[src/rtl/simd_divider.sv]
// simd_divider: iterative unsigned SIMD divider using restoring shift-subtract.
// Divides packed 8-bit operands as one int8 lane, two int4 lanes or four int2
// lanes. All lanes are processed in parallel, and no borrows cross lane boundaries.
//
// Ports:
//   clk, rst              clock and asynchronous active-high reset
//   in_valid / in_ready   operand handshake (accepted only in IDLE)
//   mode                  00 int8, 01 int4x2, 10 int2x4, 11 treated as 00
//   dividend, divisor     packed operand lanes
//   out_valid / out_ready result handshake (results held in DONE)
//   quotient, remainder   packed result lanes
//   div_by_zero           per-lane zero-divisor flag (bit i = lane i)
//
// Parameter STEPS_PER_CYCLE (1 or 2) sets the number of quotient bits resolved
// per lane per clock.
//
// Optional macro SIMD_DIVIDER_SIGNED_EN adds the signed_op input. When
// signed_op is 1, the lanes are two's complement: the divider works on the
// magnitudes and fixes up the signs in the final BUSY cycle.
module simd_divider #(
  parameter int STEPS_PER_CYCLE = 1
) (
  input  logic       clk,
  input  logic       rst,
  input  logic       in_valid,
  output logic       in_ready,
  input  logic [1:0] mode,
  input  logic [7:0] dividend,
  input  logic [7:0] divisor,
`ifdef SIMD_DIVIDER_SIGNED_EN
  input  logic       signed_op,
`endif
  output logic       out_valid,
  input  logic       out_ready,
  output logic [7:0] quotient,
  output logic [7:0] remainder,
  output logic [3:0] div_by_zero
);

  if (STEPS_PER_CYCLE != 1 && STEPS_PER_CYCLE != 2) begin : g_bad_steps
    $error("simd_divider: STEPS_PER_CYCLE must be 1 or 2");
  end

  typedef enum logic [1:0] {IDLE, BUSY, DONE} state_t;

  state_t     state;
  logic [1:0] mode_p0;   // lane layout of the operation in flight
  logic [7:0] acc_p0;    // dividend bits shift out the top; quotient bits shift in at the bottom
  logic [7:0] rem_p0;    // per-lane partial remainders
  logic [7:0] dvs_p0;
  logic [3:0] cnt_p0;
  logic [3:0] dz_p0;
  logic [1:0] mode_n;
  logic [15:0] step1, step2;
  logic [7:0] nxt_acc, nxt_rem, fin_q, fin_r;

  // One restoring step on every lane. A zero divisor always passes the trial
  // subtraction, so that lane naturally yields an all-ones quotient and a
  // remainder equal to the dividend.
  function automatic logic [15:0] div_step(input logic [7:0] r, input logic [7:0] q,
                                           input logic [7:0] d, input logic [1:0] m);
    logic [7:0] nr, nq;
    logic [8:0] t8;
    logic [4:0] t4;
    logic [2:0] t2;
    nr = r;
    nq = q;
    case (m)
      2'b01: begin
        for (int l = 0; l < 2; l++) begin
          t4 = {r[l*4 +: 4], q[l*4+3]} - {1'b0, d[l*4 +: 4]};
          nq[l*4 +: 4] = {q[l*4 +: 3], ~t4[4]};
          nr[l*4 +: 4] = t4[4] ? {r[l*4 +: 3], q[l*4+3]} : t4[3:0];
        end
      end
      2'b10: begin
        for (int l = 0; l < 4; l++) begin
          t2 = {r[l*2 +: 2], q[l*2+1]} - {1'b0, d[l*2 +: 2]};
          nq[l*2 +: 2] = {q[l*2], ~t2[2]};
          nr[l*2 +: 2] = t2[2] ? {r[l*2], q[l*2+1]} : t2[1:0];
        end
      end
      default: begin
        t8 = {r, q[7]} - {1'b0, d};
        nq = {q[6:0], ~t8[8]};
        nr = t8[8] ? {r[6:0], q[7]} : t8[7:0];
      end
    endcase
    return {nr, nq};
  endfunction

  function automatic logic [3:0] zero_lanes(input logic [7:0] v, input logic [1:0] m);
    case (m)
      2'b01:   return {2'b00, v[7:4] == 4'd0, v[3:0] == 4'd0};
      2'b10:   return {v[7:6] == 2'd0, v[5:4] == 2'd0, v[3:2] == 2'd0, v[1:0] == 2'd0};
      default: return {3'b000, v == 8'd0};
    endcase
  endfunction

`ifdef SIMD_DIVIDER_SIGNED_EN
  logic [3:0] qneg_p0, rneg_p0;
  logic [3:0] sd_n, ss_n, dz_n;

  function automatic logic [3:0] lane_msbs(input logic [7:0] v, input logic [1:0] m);
    case (m)
      2'b01:   return {2'b00, v[7], v[3]};
      2'b10:   return {v[7], v[5], v[3], v[1]};
      default: return {3'b000, v[7]};
    endcase
  endfunction

  function automatic logic [7:0] cond_neg(input logic [7:0] v, input logic [3:0] f,
                                          input logic [1:0] m);
    logic [7:0] o;
    o = v;
    case (m)
      2'b01: for (int l = 0; l < 2; l++) if (f[l]) o[l*4 +: 4] = ~v[l*4 +: 4] + 4'd1;
      2'b10: for (int l = 0; l < 4; l++) if (f[l]) o[l*2 +: 2] = ~v[l*2 +: 2] + 2'd1;
      default: if (f[0]) o = ~v + 8'd1;
    endcase
    return o;
  endfunction

  function automatic logic [7:0] fill_ones(input logic [7:0] v, input logic [3:0] f,
                                           input logic [1:0] m);
    logic [7:0] o;
    o = v;
    case (m)
      2'b01: for (int l = 0; l < 2; l++) if (f[l]) o[l*4 +: 4] = 4'hF;
      2'b10: for (int l = 0; l < 4; l++) if (f[l]) o[l*2 +: 2] = 2'h3;
      default: if (f[0]) o = 8'hFF;
    endcase
    return o;
  endfunction

  always_comb begin
    sd_n = signed_op ? lane_msbs(dividend, mode_n) : 4'd0;
    ss_n = signed_op ? lane_msbs(divisor, mode_n) : 4'd0;
    dz_n = zero_lanes(divisor, mode_n);
  end
`endif

  assign mode_n    = (mode == 2'b11) ? 2'b00 : mode;
  assign in_ready  = (state == IDLE) && !rst;
  assign out_valid = (state == DONE);

  always_comb begin
    step1 = div_step(rem_p0, acc_p0, dvs_p0, mode_p0);
    step2 = div_step(step1[15:8], step1[7:0], dvs_p0, mode_p0);
    if (STEPS_PER_CYCLE == 2) begin
      nxt_rem = step2[15:8];
      nxt_acc = step2[7:0];
    end else begin
      nxt_rem = step1[15:8];
      nxt_acc = step1[7:0];
    end
`ifdef SIMD_DIVIDER_SIGNED_EN
    // Negating |remainder| restores the dividend on zero-divisor lanes; the
    // quotient on those lanes is forced back to all ones.
    fin_q = fill_ones(cond_neg(nxt_acc, qneg_p0, mode_p0), dz_p0, mode_p0);
    fin_r = cond_neg(nxt_rem, rneg_p0, mode_p0);
`else
    fin_q = nxt_acc;
    fin_r = nxt_rem;
`endif
  end

  always_ff @(posedge clk or posedge rst) begin
    if (rst) begin
      state       <= IDLE;
      mode_p0     <= 2'b00;
      acc_p0      <= 8'd0;
      rem_p0      <= 8'd0;
      dvs_p0      <= 8'd0;
      cnt_p0      <= 4'd0;
      dz_p0       <= 4'd0;
      quotient    <= 8'd0;
      remainder   <= 8'd0;
      div_by_zero <= 4'd0;
`ifdef SIMD_DIVIDER_SIGNED_EN
      qneg_p0     <= 4'd0;
      rneg_p0     <= 4'd0;
`endif
    end else begin
      case (state)
        IDLE: begin
          if (in_valid) begin
            mode_p0 <= mode_n;
            rem_p0  <= 8'd0;
            dz_p0   <= zero_lanes(divisor, mode_n);
`ifdef SIMD_DIVIDER_SIGNED_EN
            acc_p0  <= cond_neg(dividend, sd_n, mode_n);
            dvs_p0  <= cond_neg(divisor, ss_n, mode_n);
            qneg_p0 <= (sd_n ^ ss_n) & ~dz_n;
            rneg_p0 <= sd_n;
`else
            acc_p0  <= dividend;
            dvs_p0  <= divisor;
`endif
            case (mode_n)
              2'b01:   cnt_p0 <= 4'(4 / STEPS_PER_CYCLE);
              2'b10:   cnt_p0 <= 4'(2 / STEPS_PER_CYCLE);
              default: cnt_p0 <= 4'(8 / STEPS_PER_CYCLE);
            endcase
            state <= BUSY;
          end
        end
        BUSY: begin
          acc_p0 <= nxt_acc;
          rem_p0 <= nxt_rem;
          cnt_p0 <= cnt_p0 - 4'd1;
          if (cnt_p0 == 4'd1) begin
            quotient    <= fin_q;
            remainder   <= fin_r;
            div_by_zero <= dz_p0;
            state       <= DONE;
          end
        end
        DONE: begin
          if (out_ready) state <= IDLE;
        end
        default: state <= IDLE;
      endcase
    end
  end

endmodule

[config.mk]
export PLATFORM = asap7
export DESIGN_NAME = simd_divider
export DESIGN_NICKNAME = d
export VERILOG_FILES = /design/src/rtl/simd_divider.sv
export SDC_FILE = /design/constraint.sdc
export NUM_CORES = 1
export LEC_CHECK = 0
export BUFFER_PORTS_ARGS = -buffer_cell BUFx2_ASAP7_75t_R
export CAP_MARGIN = 20
export CORE_MARGIN = 1
export CORE_UTILIZATION = 53
export CORNER = BC
export DETAILED_ROUTE_END_ITERATION = 8
export PLACE_DENSITY = 0.73
export SLEW_MARGIN = 15
export SYNTH_ARGS = -nofsm -noshare
export SYNTH_HDL_FRONTEND = slang
export SYNTH_SLANG_ARGS = --single-unit
[constraint.sdc]
# times in ps, capacitances in fF
create_clock -name clk -period 590 [get_ports clk]
set_input_delay 29.5 -clock clk [delete_from_list [all_inputs] [get_ports clk]]
set_output_delay 29.5 -clock clk [all_outputs]
set_load 0.5 [all_outputs]
[asap7_excerpts/config.mk]
# Excerpt of asap7/config.mk
# A value set with ?= is a default, which the design's own settings replace.
export DONT_USE_CELLS          = *x1p*_ASAP7* *xp*_ASAP7*
export DONT_USE_CELLS          += SDF* ICG*
export MIN_ROUTING_LAYER       ?= M2
export MIN_CLK_ROUTING_LAYER   ?= M4
export MAX_ROUTING_LAYER       ?= M7
[asap7_excerpts/tech.lef]
# Excerpt of asap7/lef/asap7_tech_1x_201209.lef
LAYER M1
  TYPE ROUTING ;
  DIRECTION VERTICAL ;
  PITCH 0.036 ;
  WIDTH 0.018 ;
END M1
LAYER M2
  TYPE ROUTING ;
  DIRECTION HORIZONTAL ;
  WIDTH 0.018 ;
  PITCH 0.045 0.036 ;
END M2
LAYER M3
  TYPE ROUTING ;
  DIRECTION VERTICAL ;
  PITCH 0.036 ;
  WIDTH 0.018 ;
END M3
LAYER M4
  TYPE ROUTING ;
  DIRECTION HORIZONTAL ;
  PITCH 0.048 ;
  WIDTH 0.024 ;
END M4
LAYER M5
  TYPE ROUTING ;
  DIRECTION VERTICAL ;
  PITCH 0.048 ;
  WIDTH 0.024 ;
END M5
LAYER M6
  TYPE ROUTING ;
  DIRECTION HORIZONTAL ;
  PITCH 0.064 ;
  WIDTH 0.032 ;
END M6
LAYER M7
  TYPE ROUTING ;
  DIRECTION VERTICAL ;
  PITCH 0.064 ;
  WIDTH 0.032 ;
  TYPE ROUTING ;
  DIRECTION VERTICAL ;
END M7
# Excerpt of asap7/lef/asap7sc7p5t_28_R_1x_220121a.lef
SITE asap7sc7p5t
  CLASS CORE ;
  SIZE 0.054 BY 0.270 ;
END asap7sc7p5t
[asap7_excerpts/setRC.tcl]
# Excerpt of asap7/setRC.tcl
# kohm/um and fF/um, for estimates until the routed wires are extracted.
set_layer_rc -layer M2 -resistance 4.62311E-02 -capacitance 1.84542E-01
set_layer_rc -layer M3 -resistance 3.63251E-02 -capacitance 1.53955E-01
set_layer_rc -layer M4 -resistance 2.03083E-02 -capacitance 1.89434E-01
set_layer_rc -layer M5 -resistance 1.93005E-02 -capacitance 1.71593E-01
set_layer_rc -layer M6 -resistance 1.18619E-02 -capacitance 1.76146E-01
set_layer_rc -layer M7 -resistance 1.25311E-02 -capacitance 1.47030E-01
set_wire_rc -signal -resistance 3.23151E-02 -capacitance 1.73323E-01
set_wire_rc -clock -resistance 5.13971E-02 -capacitance 1.44549E-01
[asap7_excerpts/cells.lib]
/* An excerpt, not the whole library; the values are those that the flow read. Cells: for some kinds
   of gate, the type with the most instances after synthesis of run 1. Some cells of the worst setup
   path after synthesis of run 1 are included. Some of that path's arcs have their delay table, with
   only the index points near the path's slews and loads. Of an arc's conditions, only those that
   set its delay on the path are kept. Further tables are examples, with their first few index
   points only. All files have the units and conditions of the first. Other cells, attributes and
   tables are omitted. */
/* asap7/lib/NLDM/asap7sc7p5t_AO_RVT_FF_nldm_211120.lib.gz */
library (asap7sc7p5t_AO_RVT_FF_nldm_211120) {
  delay_model : table_lookup;
  capacitive_load_unit (1,ff);
  leakage_power_unit : "1pW";
  time_unit : "1ps";
  voltage_unit : "1V";
  nom_temperature : 0;
  nom_voltage : 0.77;
  operating_conditions (PVT_0P77V_0C) {
    process : 1;
    temperature : 0;
    voltage : 0.77;
  }
  cell (AO21x1_ASAP7_75t_R) {
    area : 0.08748;
    leakage_power () {
      value : 82.0151;
    }
    pin (Y) {
      direction : output;
      function : "(A1 * A2) + (B)";
      max_capacitance : 46.08;
    }
    pin (A1) {
      direction : input;
      capacitance : 0.620008;
    }
    pin (A2) {
      direction : input;
      capacitance : 0.634173;
    }
    pin (B) {
      direction : input;
      capacitance : 0.634463;
    }
  }
}
/* asap7/lib/NLDM/asap7sc7p5t_INVBUF_RVT_FF_nldm_220122.lib.gz */
library (asap7sc7p5t_INVBUF_RVT_FF_nldm_211120) {
  lu_table_template (delay_template_7x7_x1) {
    variable_1 : input_net_transition;
    variable_2 : total_output_net_capacitance;
  }
  cell (BUFx6f_ASAP7_75t_R) {
    area : 0.1458;
    pin (Y) {
      direction : output;
      function : "A";
      max_capacitance : 184.32;
      timing () {
        related_pin : "A";
        timing_sense : positive_unate;
        timing_type : combinational;
        cell_fall (delay_template_7x7_x1) {
          index_1 ("10, 20, 40");
          index_2 ("2.88, 5.76, 11.52");
          values ( \
            "13.3651, 14.9841, 17.745", \
            "16.4406, 18.0847, 20.795", \
            "20.8547, 22.59, 25.426" \
          );
        }
      }
    }
    pin (A) {
      direction : input;
      capacitance : 1.33316;
    }
  }
  cell (INVx1_ASAP7_75t_R) {
    area : 0.04374;
    leakage_power () {
      value : 32.6162;
    }
    pin (Y) {
      direction : output;
      function : "!A";
      max_capacitance : 46.08;
      timing () {
        related_pin : "A";
        timing_sense : negative_unate;
        timing_type : combinational;
        cell_rise (delay_template_7x7_x1) {
          index_1 ("10, 20, 40");
          index_2 ("1.44, 2.88, 5.76, 11.52");
          values ( \
            "8.77241, 12.5882, 20.1878, 35.2695", \
            "11.5546, 16.0743, 23.6779, 38.7117", \
            "15.3862, 21.4407, 30.6086, 45.8807" \
          );
        }
      }
    }
    pin (A) {
      direction : input;
      capacitance : 0.683716;
    }
  }
}
/* asap7/lib/NLDM/asap7sc7p5t_OA_RVT_FF_nldm_211120.lib.gz */
library (asap7sc7p5t_OA_RVT_FF_nldm_211120) {
  lu_table_template (delay_template_7x7_x1) {
    variable_1 : input_net_transition;
    variable_2 : total_output_net_capacitance;
  }
  cell (OA211x2_ASAP7_75t_R) {
    area : 0.11664;
    pin (Y) {
      direction : output;
      function : "(A1 * B * C) + (A2 * B * C)";
      max_capacitance : 92.16;
      timing () {
        related_pin : "A2";
        timing_sense : positive_unate;
        timing_type : combinational;
        cell_fall (delay_template_7x7_x1) {
          index_1 ("5, 10");
          index_2 ("1.44, 2.88");
          values ( \
            "22.2619, 25.0591", \
            "23.5575, 26.3436" \
          );
        }
      }
    }
    pin (A1) {
      direction : input;
      capacitance : 0.541166;
    }
    pin (A2) {
      direction : input;
      capacitance : 0.570419;
    }
    pin (B) {
      direction : input;
      capacitance : 0.437017;
    }
    pin (C) {
      direction : input;
      capacitance : 0.447261;
    }
  }
}
/* asap7/lib/NLDM/asap7sc7p5t_SIMPLE_RVT_FF_nldm_211120.lib.gz */
library (asap7sc7p5t_SIMPLE_RVT_FF_nldm_250407) {
  lu_table_template (delay_template_7x7) {
    variable_1 : input_net_transition;
    variable_2 : total_output_net_capacitance;
  }
  cell (MAJx2_ASAP7_75t_R) {
    area : 0.13122;
    pin (Y) {
      direction : output;
      function : "(A * B) + (A * C) + (B * C)";
      max_capacitance : 92.16;
      timing () {
        related_pin : "C";
        timing_sense : positive_unate;
        timing_type : combinational;
        when : "(!A * B)";
        cell_fall (delay_template_7x7) {
          index_1 ("20, 40");
          index_2 ("1.44, 2.88");
          values ( \
            "23.2751, 25.8125", \
            "27.2151, 29.8201" \
          );
        }
      }
    }
    pin (A) {
      direction : input;
      capacitance : 0.660089;
    }
    pin (B) {
      direction : input;
      capacitance : 1.2507;
    }
    pin (C) {
      direction : input;
      capacitance : 1.07706;
    }
  }
  cell (OR3x1_ASAP7_75t_R) {
    area : 0.08748;
    pin (Y) {
      direction : output;
      function : "(A) + (B) + (C)";
      max_capacitance : 46.08;
      timing () {
        related_pin : "C";
        timing_sense : positive_unate;
        timing_type : combinational;
        cell_fall (delay_template_7x7) {
          index_1 ("10, 20");
          index_2 ("0.72, 1.44");
          values ( \
            "20.6325, 23.1986", \
            "22.3352, 24.8895" \
          );
        }
      }
    }
    pin (A) {
      direction : input;
      capacitance : 0.653695;
    }
    pin (B) {
      direction : input;
      capacitance : 0.613187;
    }
    pin (C) {
      direction : input;
      capacitance : 0.646268;
    }
  }
  cell (XNOR2x1_ASAP7_75t_R) {
    area : 0.17496;
    pin (Y) {
      direction : output;
      function : "(A * B) + (!A * !B)";
      max_capacitance : 46.08;
      timing () {
        related_pin : "B";
        timing_sense : positive_unate;
        timing_type : combinational;
        when : "A";
        cell_fall (delay_template_7x7) {
          index_1 ("5, 10, 20");
          index_2 ("0.72, 1.44");
          values ( \
            "12.7984, 14.541", \
            "14.4769, 16.2106", \
            "17.4439, 19.1772" \
          );
        }
      }
    }
    pin (A) {
      direction : input;
      capacitance : 1.68122;
    }
    pin (B) {
      direction : input;
      capacitance : 1.69924;
    }
  }
}
/* asap7/lib/NLDM/asap7sc7p5t_SEQ_RVT_FF_nldm_220123.lib */
library (asap7sc7p5t_SEQ_RVT_FF_nldm_220123) {
  lu_table_template (delay_template_7x7) {
    variable_1 : input_net_transition;
    variable_2 : total_output_net_capacitance;
  }
  power_lut_template (passive_power_template_7x1) {
    variable_1 : input_transition_time;
  }
  cell (DFFASRHQNx1_ASAP7_75t_R) {
    area : 0.37908;
    leakage_power () {
      value : 190.671;
    }
    pin (QN) {
      direction : output;
      function : "IQN";
      max_capacitance : 46.08;
      timing () {
        related_pin : "CLK";
        timing_sense : non_unate;
        timing_type : rising_edge;
        cell_fall (delay_template_7x7) {
          index_1 ("5, 10, 20");
          index_2 ("2.88, 5.76, 11.52");
          values ( \
            "46.7566, 56.3899, 71.9257", \
            "48.2945, 57.9249, 73.4601", \
            "51.0991, 60.73, 76.2625" \
          );
        }
      }
    }
    pin (CLK) {
      direction : input;
      capacitance : 0.503152;
      internal_power () {
        when : "(!D * !RESETN * !SETN * !QN)";
        rise_power (passive_power_template_7x1) {
          index_1 ("5, 10");
          values ( \
            "0.3345, 0.32966" \
          );
        }
      }
    }
    pin (D) {
      direction : input;
      capacitance : 0.623429;
    }
    pin (RESETN) {
      direction : input;
      capacitance : 0.802909;
    }
    pin (SETN) {
      direction : input;
      capacitance : 1.16446;
    }
    ff (IQN,IQNN) {
      clear : "!SETN";
      clocked_on : "CLK";
      next_state : "!D";
      preset : "!RESETN";
    }
  }
}
* Yosys cells after proc, flatten, opt, wreduce, memory -nomap -nowiden
Cells that the tools add are included.
Storage, ports and cells: bits in registers 56
Cells by class: add/sub/neg operators 8, equal/unequal tests 11, muxes and demuxes 22, bitwise logic cells 7, reduce and logical (&&, ||, !) cells 15
Operators by type and width (count):
- $pmux W8 S2 | 3
- $mux W8 | 3
- $pmux W4 S2 | 3
- $mux W2 | 8
- $pmux W7 S2 | 1
- $mux W4 | 3
- $sub A3 B2 Y3 | 4
- $logic_not A2 Y1 | 5
- $sub A5 B4 Y5 | 2
- $sub A9 B8 Y9 | 1
- $eq A2 B2 Y1 const B | 4
- $logic_not A4 Y1 | 2
- $logic_not A8 Y1 | 1
- $not A1 Y1 | 7
- $eq A2 B1 Y1 const B | 3
- $pmux W2 S3 | 1
- $reduce_and A2 Y1 | 3
- $eq A4 B1 Y1 const B | 1
- $ne A2 B2 Y1 const B | 2
- $sub A4 B1 Y4 const B | 1
- $reduce_and A3 Y1 | 1
- $ne A2 B1 Y1 const B | 1
- $reduce_bool A2 Y1 | 1
- $logic_and A1 B1 Y1 | 1
- $logic_not A1 Y1 | 1

* Depth between registers and ports, before layout
Gate-level depths: netlist of run 1.
depth in word-level cells 6, mapped depth 12, mapped depth without buffers 11

* Least setup slack after synthesis of run 1
No wires, ideal clock.
path type reg2reg, start reg dvs_p0[0], end reg rem_p0[3], data arrival time 277.6 ps, required time 584.2 ps, slack 306.6 ps, cell stages (with the launch flop) 13, path buffers 1, clock period less this slack 283.4 ps, cell sequence DFFASRHQNx1 INVx1 NAND2x1 INVx1 FAx1 MAJx2 OA211x2 OR3x1 BUFx6f AO21x2 XNOR2x1 AO221x1 AO32x2
On the way: longest elaborated chain between the ends 4, elaborated cells between the ends (all ways) 6, classes of those cells add/sub (2); mux (4)
Ends and longest elaborated chain:
- start, declared | line 50 | logic [7:0] dvs_p0;
- start signal, assigned | line 198 | dvs_p0 <= divisor;
- $sub A9 B8 Y9 or $sub A5 B4 Y5 (tied branches) | line 84, 71
- $mux W8 or $mux W4 (tied branches) | line 86, 73
- $pmux W8 S2 (*) | line 68 | case (m)
- $pmux W8 S2 (*) | line 185 | case (state)
- end signal, assigned | line 210 | rem_p0 <= nxt_rem;
- end, declared | line 49 | logic [7:0] rem_p0;
Mark *: on every way between the ends. The rest lies on a longest branch, timed or not. A chain may end at the register's enable or synchronous reset.

* Worst setup path in the final report of run 1
start reg dvs_p0[4], end reg remainder[6]
On the way: longest elaborated chain between the ends 3, elaborated cells between the ends (all ways) 5, classes of those cells add/sub (2); mux (3)
Ends and longest elaborated chain:
- $sub A9 B8 Y9 or $sub A5 B4 Y5 (tied branches) | line 84, 71
- $mux W8 or $mux W4 (tied branches) | line 86, 73
- $pmux W8 S2 (*) | line 68
- end signal, assigned | line 214 | remainder <= fin_r;
- end, declared | line 36 | output logic [7:0] remainder,
Marked as above.

* Cells and area after synthesis of run 1, for the excerpt's cell types
Cells by type:
- DFFASRHQNx1 | count 56, area 21.228 µm²
- INVx1 | count 50, area 2.187 µm²
- AO21x1 | count 36, area 3.149 µm²
- OA211x2 | count 14, area 1.633 µm²
- BUFx6f | count 9, area 1.312 µm²
- MAJx2 | count 6, area 0.787 µm²
- OR3x1 | count 6, area 0.525 µm²
- XNOR2x1 | count 5, area 0.875 µm²
- types not in the excerpt (30) | count 245, area 27.206 µm²
- all cells | count 427, area 58.903 µm²

* Worst setup path after synthesis of run 1, arc by arc
No wires, ideal clock.
Start of the path: path type reg2reg, clock arrival at the launching flip-flop 0.0 ps
Arcs:
- DFFASRHQNx1 | pins CLK->QN, edge in and out rise->fall, input slew 0.0 ps, load 3.00 fF, cell delay 45.6 ps
- INVx1 | pins A->Y, edge in and out fall->rise, input slew 27.4 ps, load 3.80 fF, cell delay 20.7 ps
- NAND2x1 | pins A->Y, edge in and out rise->fall, input slew 28.1 ps, load 1.22 fF, cell delay 9.7 ps
- INVx1 | pins A->Y, edge in and out fall->rise, input slew 12.4 ps, load 2.29 fF, cell delay 11.8 ps
- FAx1 | pins CI->CON, edge in and out rise->fall, input slew 16.6 ps, load 2.00 fF, cell delay 19.8 ps
- MAJx2 | pins C->Y, edge in and out fall->fall, input slew 33.1 ps, load 1.22 fF, cell delay 25.5 ps
- OA211x2 | pins A2->Y, edge in and out fall->fall, input slew 8.3 ps, load 1.73 fF, cell delay 23.7 ps
- OR3x1 | pins C->Y, edge in and out fall->fall, input slew 12.0 ps, load 1.33 fF, cell delay 23.1 ps
- BUFx6f | pins A->Y, edge in and out fall->fall, input slew 12.2 ps, load 6.15 fF, cell delay 15.9 ps
- AO21x2 | pins A2->Y, edge in and out fall->fall, input slew 8.7 ps, load 1.70 fF, cell delay 18.2 ps
- XNOR2x1 | pins B->Y, edge in and out fall->fall, input slew 9.5 ps, load 0.49 fF, cell delay 13.8 ps
- AO221x1 | pins A2->Y, edge in and out fall->fall, input slew 8.2 ps, load 1.16 fF, cell delay 23.3 ps
- AO32x2 | pins A3->Y, edge in and out fall->fall, input slew 11.2 ps, load 0.62 fF, cell delay 26.6 ps
At the end point: data arrival time 277.6 ps, required time 584.2 ps, slack 306.6 ps

==> results.toml, run 1 <==
[yosys]
synth-seq-area-share_pct = 36.04
ys_ff_latch = 56
synth_area_leader_cell = "DFFASRHQNx1"
yosysWarningCount = 1
yosysTopAreaCellShare_pct = 36.04
syn-cell-area_um2 = 58.90
synth.distinct_cells = 38
synthTopCellsByArea = "DFFASRHQNx1, AO21x1, NAND2x1"
synthCells = 427
syn_area_per_cell_um2 = 0.1379

[power]
p_leak_nw = 34.38
power_per_cell_area_nw_per_um2 = 19550
peakVddDrop_uv = 6420

[place]
placed_cell_area_um2 = 64.22
dpl_worst_slack_ps = 281.5
post-dp-hpwl_um = 894.7
place_congestion = 0.6114
portBuffers = 43
placed_cells = 577

[clock_network]
clk_pin_slew_worst_paths_ps = 39
holdBufCountCts = 13
cts-htree-levels = 2
clock-sinks = 56
clk_path_buf_depth = 2
cts_buffers = 5
post_cts_resized = 0
post-cts-setup-buffers = 0
clk_latency_ps = 45
cts_tree = "done"
cts-root-buf = "BUFx2"

[die]
die_area_um2 = 157.3
design.portCount = 44
rows = 38
die_x_um = 12.54
die-height_um = 12.54
core_area_um2 = 107.5
initial_core_util_pct = 54.80

[global_routing]
grtUsagem3_pct = 17.86
grt_util_all_layers_pct = 8.976
use_m2_pct = 22.68
busiest_layer = "M2"
first_global_vias = 3834
grt_first_pass_wirelength_mm = 1.893
grt.overflow.total = 0
grt.m4_usage_pct = 1.586
grt_max_degree = 58

[critical_path]
crit_family = "adder cells"
critPathKind = "register to register"
cp.arrival_ps = 347
cpPeakStageDelay_ps = 65
critPathCaptureType = "register"
crit_slowest_cell = "DFFASRHQNx1"
critical_path.max_fanout = 7
cp_cell_sequence = "INVx1 -> NAND2x1 -> INVx1 -> FAx1 -> MAJx2 -> MAJx2 -> XNOR2x2 -> AND2x2 -> XNOR2x2 -> AO32x1 -> AO221x1"
crit_path_start_kind = "register"
worst-path-buf-inv = 2
required_ps = 621

[sta]
tightest_slew_ps = 140.3
min_period_ps = 315.6
post-route-period-util_pct = 53.49
rsz0062_at_grt = "no"
hold_violations = 0
slew_viol_final = 0
setup_viol = 0
finalWorstSetupSlack_ps = 274.4
fin_tns_setup_ps = 0
fmax_mhz = 3168
clock_skew_ps = 5.715
max_slew_margin_pct = 56.16

[detailed_routing]
via_per_inst = 6.997
ant_nets = 0
wirelength_mm = 1.152
drc_errors = 0
drt-initial-drc-count = 85
first_pass_iters = 4
routedWlPerCell_um = 1.926
vias = 4184

[cells_and_area]
fin_nets = 550
syn2layout_area_growth_pct = 11.86
layout-drive-gt1-share_pct = 35.06
post-route-cell-area_um2 = 65.89
final_cells = 598
fin_util_pct = 61.30
antenna_cells = 0

[hold_path]
hold_path.class = "primary input to register"

[flow_run]
drv_cap = 0

[status]
status = "finished, final reports clean"
[flip-flops by register name, indices dropped and copies added, names as in the netlist]
name and count:
cnt_p0 4, mode_p0 2, acc_p0 8, quotient 8, rem_p0 8, dz_p0 4
dvs_p0 8, remainder 8, div_by_zero 4, state 2
[worst reg2reg max path, stage by stage, from the launching register on]
cell,delay [ps]
DFFASRHQNx1,65
INVx1,28
NAND2x1,20
INVx1,11
FAx1,25
MAJx2,24
MAJx2,18
XNOR2x2,33
AND2x2,20
XNOR2x2,19
AO32x1,19
AO221x1,21
[cell usage after synthesis (all sizes together)]
master     instances
XOR2               8
AO22               9
OR3                6
OA211             14
AOI221             1
INV               55
AND4               4
AO21              37
OA22               2
AO221              8
AO211              2
AND2              26
NOR2               9
AOI211             4
OA21              27
NAND2             35
TIEHI              1
AOI21             10
OR4                4
AO32              11
MAJ                6
OR2               10
AND3              15
BUF               25
DFFASRHQN         56
FA                 7
AOI22              2
XNOR2             22
OAI21              8
OAI22              3
[layer usage]
metal | up-vias | wire length, um | part of all wire [%]
M6 | 0 | 0 | 0
M3 | 276 | 571 | 50
M5 | 0 | 18 | 1.6
M7 | - | 0 | 0
M4 | 21 | 106 | 9.2
M1 | 1564 | - | -
M2 | 2323 | 457 | 40
[placed cells by master (no fill, tap or decap), types with 9 or more instances in the layout]
cell         count
AND2x2          25
OA21x2          27
NOR2x1           9
AO21x1          36
AO22x1           9
OA211x2         14
DFFASRHQNx1     56
BUFx2           61
AO32x1          10
NAND2x1         35
TIEHIx1         56
AND3x1          15
XNOR2x2         17
AOI21x1         10
INVx1           50
OR2x2           10
[per-stage QoR]
step	hold WS, ps	total power, mW
after global placement	38.44	1.211
after floorplan	32.83	1.150
final	4.459	1.288
after CTS	4.247	1.288
after global routing	2.930	1.336
after detailed placement	38.60	1.220
[kinds of logic (layout without fill, tap and decap cells)]
| logic type | Yosys count | after routing | synth area share, % |
|---|---|---|---|
| AOI/OAI and AO/OA | 138 | 138 | 26.78 |
| and+or+nand+nor | 109 | 109 | 16.53 |
| DFF | 56 | 56 | 36.04 |
| other | 1 | 56 | 0.07426 |
| buffers and inverters | 80 | 120 | 8.490 |
| adders and majority gates | 13 | 13 | 3.762 |
| xor gates and xnor gates | 30 | 30 | 8.317 |
[power breakdown]
group / leakage, nW / switching (mW) / internal [mW]
clock network: 0.500 / 0.0474 / 0.0219
registers: 6.61 / 0.101 / 0.250
logic: 27.3 / 0.393 / 0.474
[area by class of cell]
type,instances,area [um2]
Timing Repair Buffer,57,4.170
Fill cell,599,41.60
Inverter,55,2.479
Sequential cell,56,21.23
Multi-Input combinational cell,290,32.63
Clock buffer,6,0.5395
Clock inverter,2,0.1750
Tap cell,76,2.216
Tie cell,56,2.449
[path summary, 6_finish.rpt]
kind                         startpoint            to  slack [ps]  depth (start not counted)
max                           dvs_p0[4]  remainder[6]         274                         11
min reg2reg                remainder[2]  remainder[2]          38                          1
min in group asynchronous           rst   quotient[7]          11                          3
max reg2reg                   dvs_p0[4]  remainder[6]         274                         11
max in group asynchronous           rst     rem_p0[5]         536                          3
min                             mode[0]    mode_p0[0]           4                          3
Power figures use the tool's default switching activity.
==> inputs of run 2 (changes only) <==
PLACE_DENSITY = 0.76   (was 0.73)
clock period = 260 ps   (was 590 ps; I/O delays follow)
==> run 2 against run 1 <==
  * First-iteration DRC count stayed put
  * Total power grew 150%
  * Combinational power rose to 2.7 times the previous value
  * Register-to-register slack got worse by 290 ps
  * Critical path type unchanged
  * The flow now finishes with violations (setup timing)
  * Fmax rose by 13%
  * Global-route usage is 0.39 points higher
  * Clock skew is 0.18 ps lower
  * Sequential cell count did not move
  * Wire length increased by 5.4%
  * Non-clock buffer count up 68
  * Via count is 6.8% higher
==> results.toml, run 2 (synthesis gave the netlist of run 1 again) <==
[status]
status = "finished, violations left"
violations = "setup timing"

[sta]
max_slew_margin_pct = 59.50
tightest_slew_ps = 129.6
post-route-period-util_pct = 107.0
fmax_mhz = 3595
setup_viol = 19
hold_slack_ps = 2.262
rsz0062_at_grt = "yes"
min_period_ps = 278.2
hold_violations = 0
slew_viol_final = 0
clock_skew_ps = 5.535
finalWorstSetupSlack_ps = -18.19

[clock_network]
cts-root-buf = "BUFx2"
cts_buffers = 5
clk_latency_ps = 45
clk_path_buf_depth = 2
cts-htree-levels = 2
clock-sinks = 56
clk_pin_slew_worst_paths_ps = 37
cts_tree = "done"

[detailed_routing]
drt-m2-wl_um = 460
drt-initial-drc-count = 85
first_pass_iters = 4
routedWlPerCell_um = 1.823
routed-wl-m3_um = 596
wl_m4_um = 136
drc_errors = 0
vias = 4469
wirelength_mm = 1.214
ant_nets = 0
via_per_inst = 6.710

[cells_and_area]
layout-drive-gt1-share_pct = 44.07
regArea_um2 = 21.23
final_common_cell = "BUFx2"
fillers = 569
mostFrequentLayoutCells = "BUFx2, DFFASRHQNx1, TIEHIx1"
antenna_cells = 0
post-route-cell-area_um2 = 71.86
fin_nets = 618
syn2layout_area_growth_pct = 22.01
multi_input_area_um2 = 32.70

[die]
die-height_um = 12.54
design.portCount = 44
initial_core_util_pct = 54.80
core_area_um2 = 107.5
die_x_um = 12.54
die_area_um2 = 157.3
rows = 38

[global_routing]
grt_util_all_layers_pct = 9.368
first_global_vias = 4078
grt.overflow.total = 0
grt_first_pass_wirelength_mm = 1.971
grt_max_degree = 57

[hold_path]
hold_path.class = "primary input to register"

[critical_path]
cp.arrival_ps = 318
critical_path.max_fanout = 8
crit_slowest_cell = "DFFASRHQNx1"
cpPeakStageDelay_ps = 51
critPathKind = "register to register"
crit_path_start_kind = "register"
cp_cell_sequence = "INVx2 -> NAND2x1 -> INVx2 -> FAx1 -> MAJx2 -> OA211x2 -> OR3x2 -> AO21x2 -> XNOR2x1 -> AO221x1 -> AO32x2"
required_ps = 300
cp_common_cell = "INVx2"
critPathCaptureType = "register"

[place]
portBuffers = 43
place_congestion = 0.6417
post-dp-hpwl_um = 961.5
placed_cell_area_um2 = 67.80

[power]
p_leak_nw = 39.16
power_per_cell_area_nw_per_um2 = 44460
peakVddDrop_uv = 14750

[flow_run]
drv_cap = 0
## run 2: cell types whose count changed in the layout (fill, tap and decap cells not counted), sizes merged
cell and change:
BUF +69, INV -1
## run 2: final cells by class
type                            instances  area share, %
Multi-Input combinational cell        290          45.51
Sequential cell                        56          29.54
Timing Repair Buffer                  125          13.78
Inverter                               55          3.652
Tie cell                               56          3.408
Tap cell                               76          3.084
Clock buffer                            7         0.9333
Clock inverter                          1         0.1014
## run 2: stage by stage
| stage | setup TNS (ps) | worst slack [ps] | power [mW] | cells | utilization, % |
|---|---|---|---|---|---|
| 2_1_floorplan | -77.63 | -12.68 | 2.622 | 482 | - |
| 3_3_place_gp | -80.89 | -9.996 | 2.939 | 615 | 63.08 |
| 3_5_place_dp | -171.6 | -17.36 | 2.968 | 615 | 63.08 |
| 4_1_cts | -171.4 | -15.16 | 3.169 | 662 | 66.54 |
| 5_1_grt | -354.9 | -25.59 | 3.308 | 666 | 66.86 |
| 6_report | -220.2 | -18.19 | 3.195 | 666 | 66.86 |
## run 2: metal layers
| metal | share of wire (%) | global-route usage, % | vias up |
|---|---|---|---|
| M1 | - | - | 1700 |
| M2 | 38 | 23.01 | 2431 |
| M7 | 0 | 0 | - |
| M3 | 49 | 18.98 | 311 |
| M5 | 1.7 | 1.484 | 0 |
| M4 | 11 | 2.181 | 27 |
| M6 | 0 | 0 | 0 |
## run 2: final timing paths
kind                            slack (ps)    startpoint           end  cells past startpoint
worst max-delay path                   -18     dvs_p0[0]     rem_p0[3]                     11
worst min register to register          39  remainder[2]  remainder[2]                      1
min in group asynchronous                3           rst   quotient[7]                      3
max in group asynchronous              219           rst     rem_p0[3]                      3
worst min-delay path                     2    divisor[1]      dz_p0[0]                      5
worst max register to register         -18     dvs_p0[0]     rem_p0[3]                     11
## run 2: report_power, final
group | leakage [nW] | switching [mW] | internal, mW
combinational | 32.0 | 1.05 | 1.27
clock | 0.538 | 0.101 | 0.0599
sequential | 6.61 | 0.147 | 0.568
## run 2: critical path: cells and delay by family, from the launching register on
family | cells | cell delay [ps]
xor gates and xnor gates | 1 | 14
buffers and inverters | 2 | 22
adders and majority gates | 2 | 42
and+or+nand+nor | 2 | 44
DFF | 1 | 51
AOI/OAI and AO/OA | 4 | 97
## run 2: timing repair
action                                  4_1_cts  5_1_grt
endpoints found under the setup margin       20       20
hold buffers                                 35        1
resized for setup                             3        1
pin swaps                                     3        2
endpoints found under the hold margin        23        1
gates cloned                                  0        0
setup buffers                                 4        3
==> inputs of run 3 (changes only) <==
CORE_ASPECT_RATIO = 1.75   (was unset)
SETUP_SLACK_MARGIN = 40.0   (was unset)
SLEW_MARGIN = 20   (was 15)
==> run 3 against run 2 <==
  * The run still ends with setup timing unresolved
  * Register-to-register slack improved by 4 ps
  * Critical path depth increased by 1
  * Sequential power about the same
  * Worst setup slack improved by 3.5 ps
  * Sequential cell count unchanged
  * Clock-buffer cell count unchanged
  * Total power increased by 3.9%
  * Global-route usage increased by 1.6 points
  * Core utilization increased by 0.54 points
  * Critical path type unchanged
==> results.toml, run 3 (synthesis gave the netlist of run 1 again) <==
[status]
status = "finished, violations left"
violations = "setup timing"

[clock_network]
clk_latency_ps = 46
cts-root-buf = "BUFx4"
cts_tree = "done"
cts_buffers = 5
clk_pin_slew_worst_paths_ps = 24
clock-sinks = 56
cts-htree-levels = 2
clk_path_buf_depth = 2

[global_routing]
grt_max_degree = 57
grt_util_all_layers_pct = 10.95
first_global_vias = 4573
grt_first_pass_wirelength_mm = 2.179
grt.overflow.total = 0

[power]
p_leak_nw = 40.08
finalPower_mw = 3.320
power_per_cell_area_nw_per_um2 = 45070
peakVddDrop_uv = 10540

[sta]
setup_viol = 17
tightest_slew_ps = 125.5
finalWorstSetupSlack_ps = -14.66
max_slew_margin_pct = 60.79
slew_viol_final = 0
fmax_mhz = 3641
post-route-period-util_pct = 105.6
hold_violations = 0
hold_slack_ps = 2.202
fin_tns_setup_ps = -140.6
rsz0062_at_grt = "yes"
clock_skew_ps = 4.442
min_period_ps = 274.7

[die]
initial_core_util_pct = 53.89
die-height_um = 15.95
design.portCount = 44
die_area_um2 = 159.0
rows = 51
die_x_um = 9.969
core_area_um2 = 109.3

[critical_path]
crit_path_start_kind = "register"
required_ps = 291
critPathCaptureType = "register"
critical_path.max_fanout = 3
cp.arrival_ps = 306
critPathKind = "register to register"

[cells_and_area]
final_cells = 694
fin_nets = 620
layout-drive-gt1-share_pct = 44.76
syn2layout_area_growth_pct = 25.07
final_common_cell = "BUFx2"
antenna_cells = 0
mostFrequentLayoutCells = "BUFx2, DFFASRHQNx1, TIEHIx1"
fin_util_pct = 67.40

[place]
portBuffers = 43
placed_cells = 645
place_congestion = 0.6379
post-dp-hpwl_mm = 1.080

[flow_run]
drv_cap = 0

[detailed_routing]
routedWlPerCell_um = 2.013
drc_errors = 0
wirelength_mm = 1.397
drt-initial-drc-count = 87
via_per_inst = 6.733
vias = 4673
first_pass_iters = 6
ant_nets = 0

[hold_path]
hold_path.class = "primary input to register"
==> run 3: cell count changes in the layout (fill, tap and decap cells not counted), sizes merged <==
cell,change
CKINVDC,+1
INV,-1
OAI21,+1
OR3,+1
==> run 3: worst max-delay path, stage by stage (launching register included) <==
cell and delay, ps:
DFFASRHQNx1 49, INVx2 12, NAND2x1 11, INVx2 10, FAx1 16, MAJx2 26, OA211x2 26, BUFx3 16
OR3x1 27, AO21x1 22, XNOR2x2 24, NAND2x2 8, AOI22x1 11
==> run 3: path summary, 6_finish.rpt <==
| kind | start | end | slack, ps | depth (start not counted) |
|---|---|---|---|---|
| hold reg to reg | remainder[2] | remainder[2] | 40 | 1 |
| min in group asynchronous | rst | acc_p0[3] | 5 | 3 |
| max in group asynchronous | rst | rem_p0[5] | 224 | 3 |
| setup reg to reg | dvs_p0[0] | remainder[2] | -15 | 12 |
| hold / removal | divisor[0] | dz_p0[0] | 2 | 5 |
| setup / recovery | dvs_p0[0] | remainder[2] | -15 | 12 |
==> run 3: where the power goes <==
part	internal, mW	switching (mW)
registers	0.568	0.144
clock network	0.0814	0.109
logic	1.30	1.12
total	1.95	1.37
==> run 3: cell type report <==
| type | count | area [um2] |
|---|---|---|
| Clock buffer | 7 | 0.8165 |
| Clock inverter | 1 | 0.3208 |
| Fill cell | 576 | 35.63 |
| Inverter | 55 | 2.639 |
| Multi-Input combinational cell | 292 | 33.15 |
| Sequential cell | 56 | 21.23 |
| Tap cell | 102 | 2.974 |
| Tie cell | 56 | 2.449 |
| Timing Repair Buffer | 125 | 10.09 |
==> run 3: through the flow <==
step / instance area (um2) / worst slack [ps]
after floorplan: 61.51 / -12.68
after global placement: 69.02 / -11.38
after detailed placement: 69.02 / -15.51
after CTS: 73.28 / -7.024
after global routing: 73.67 / -16.41
final: 73.67 / -14.66
==> run 3: repair_timing <==
action | 4_1_cts | 5_1_grt
pin swaps | 8 | 4
endpoints found under the hold margin | 24 | 0
hold buffers | 31 | 0
gates resized for setup | 3 | 6
setup endpoints to repair | 22 | 28
gates cloned | 2 | 0
setup buffers | 7 | 1
==> run 3: metal layers <==
metal / routed length, um / share of wire (%) / vias up / global-route usage [%]
M7: 0 / 0 / - / 0
M6: 0 / 0 / 0 / 0
M5: 84 / 6.0 / 0 / 4.572
M4: 90 / 6.4 / 68 / 1.672
M3: 835 / 60 / 322 / 27.51
M2: 387 / 28 / 2576 / 18.54
M1: - / - / 1707 / -
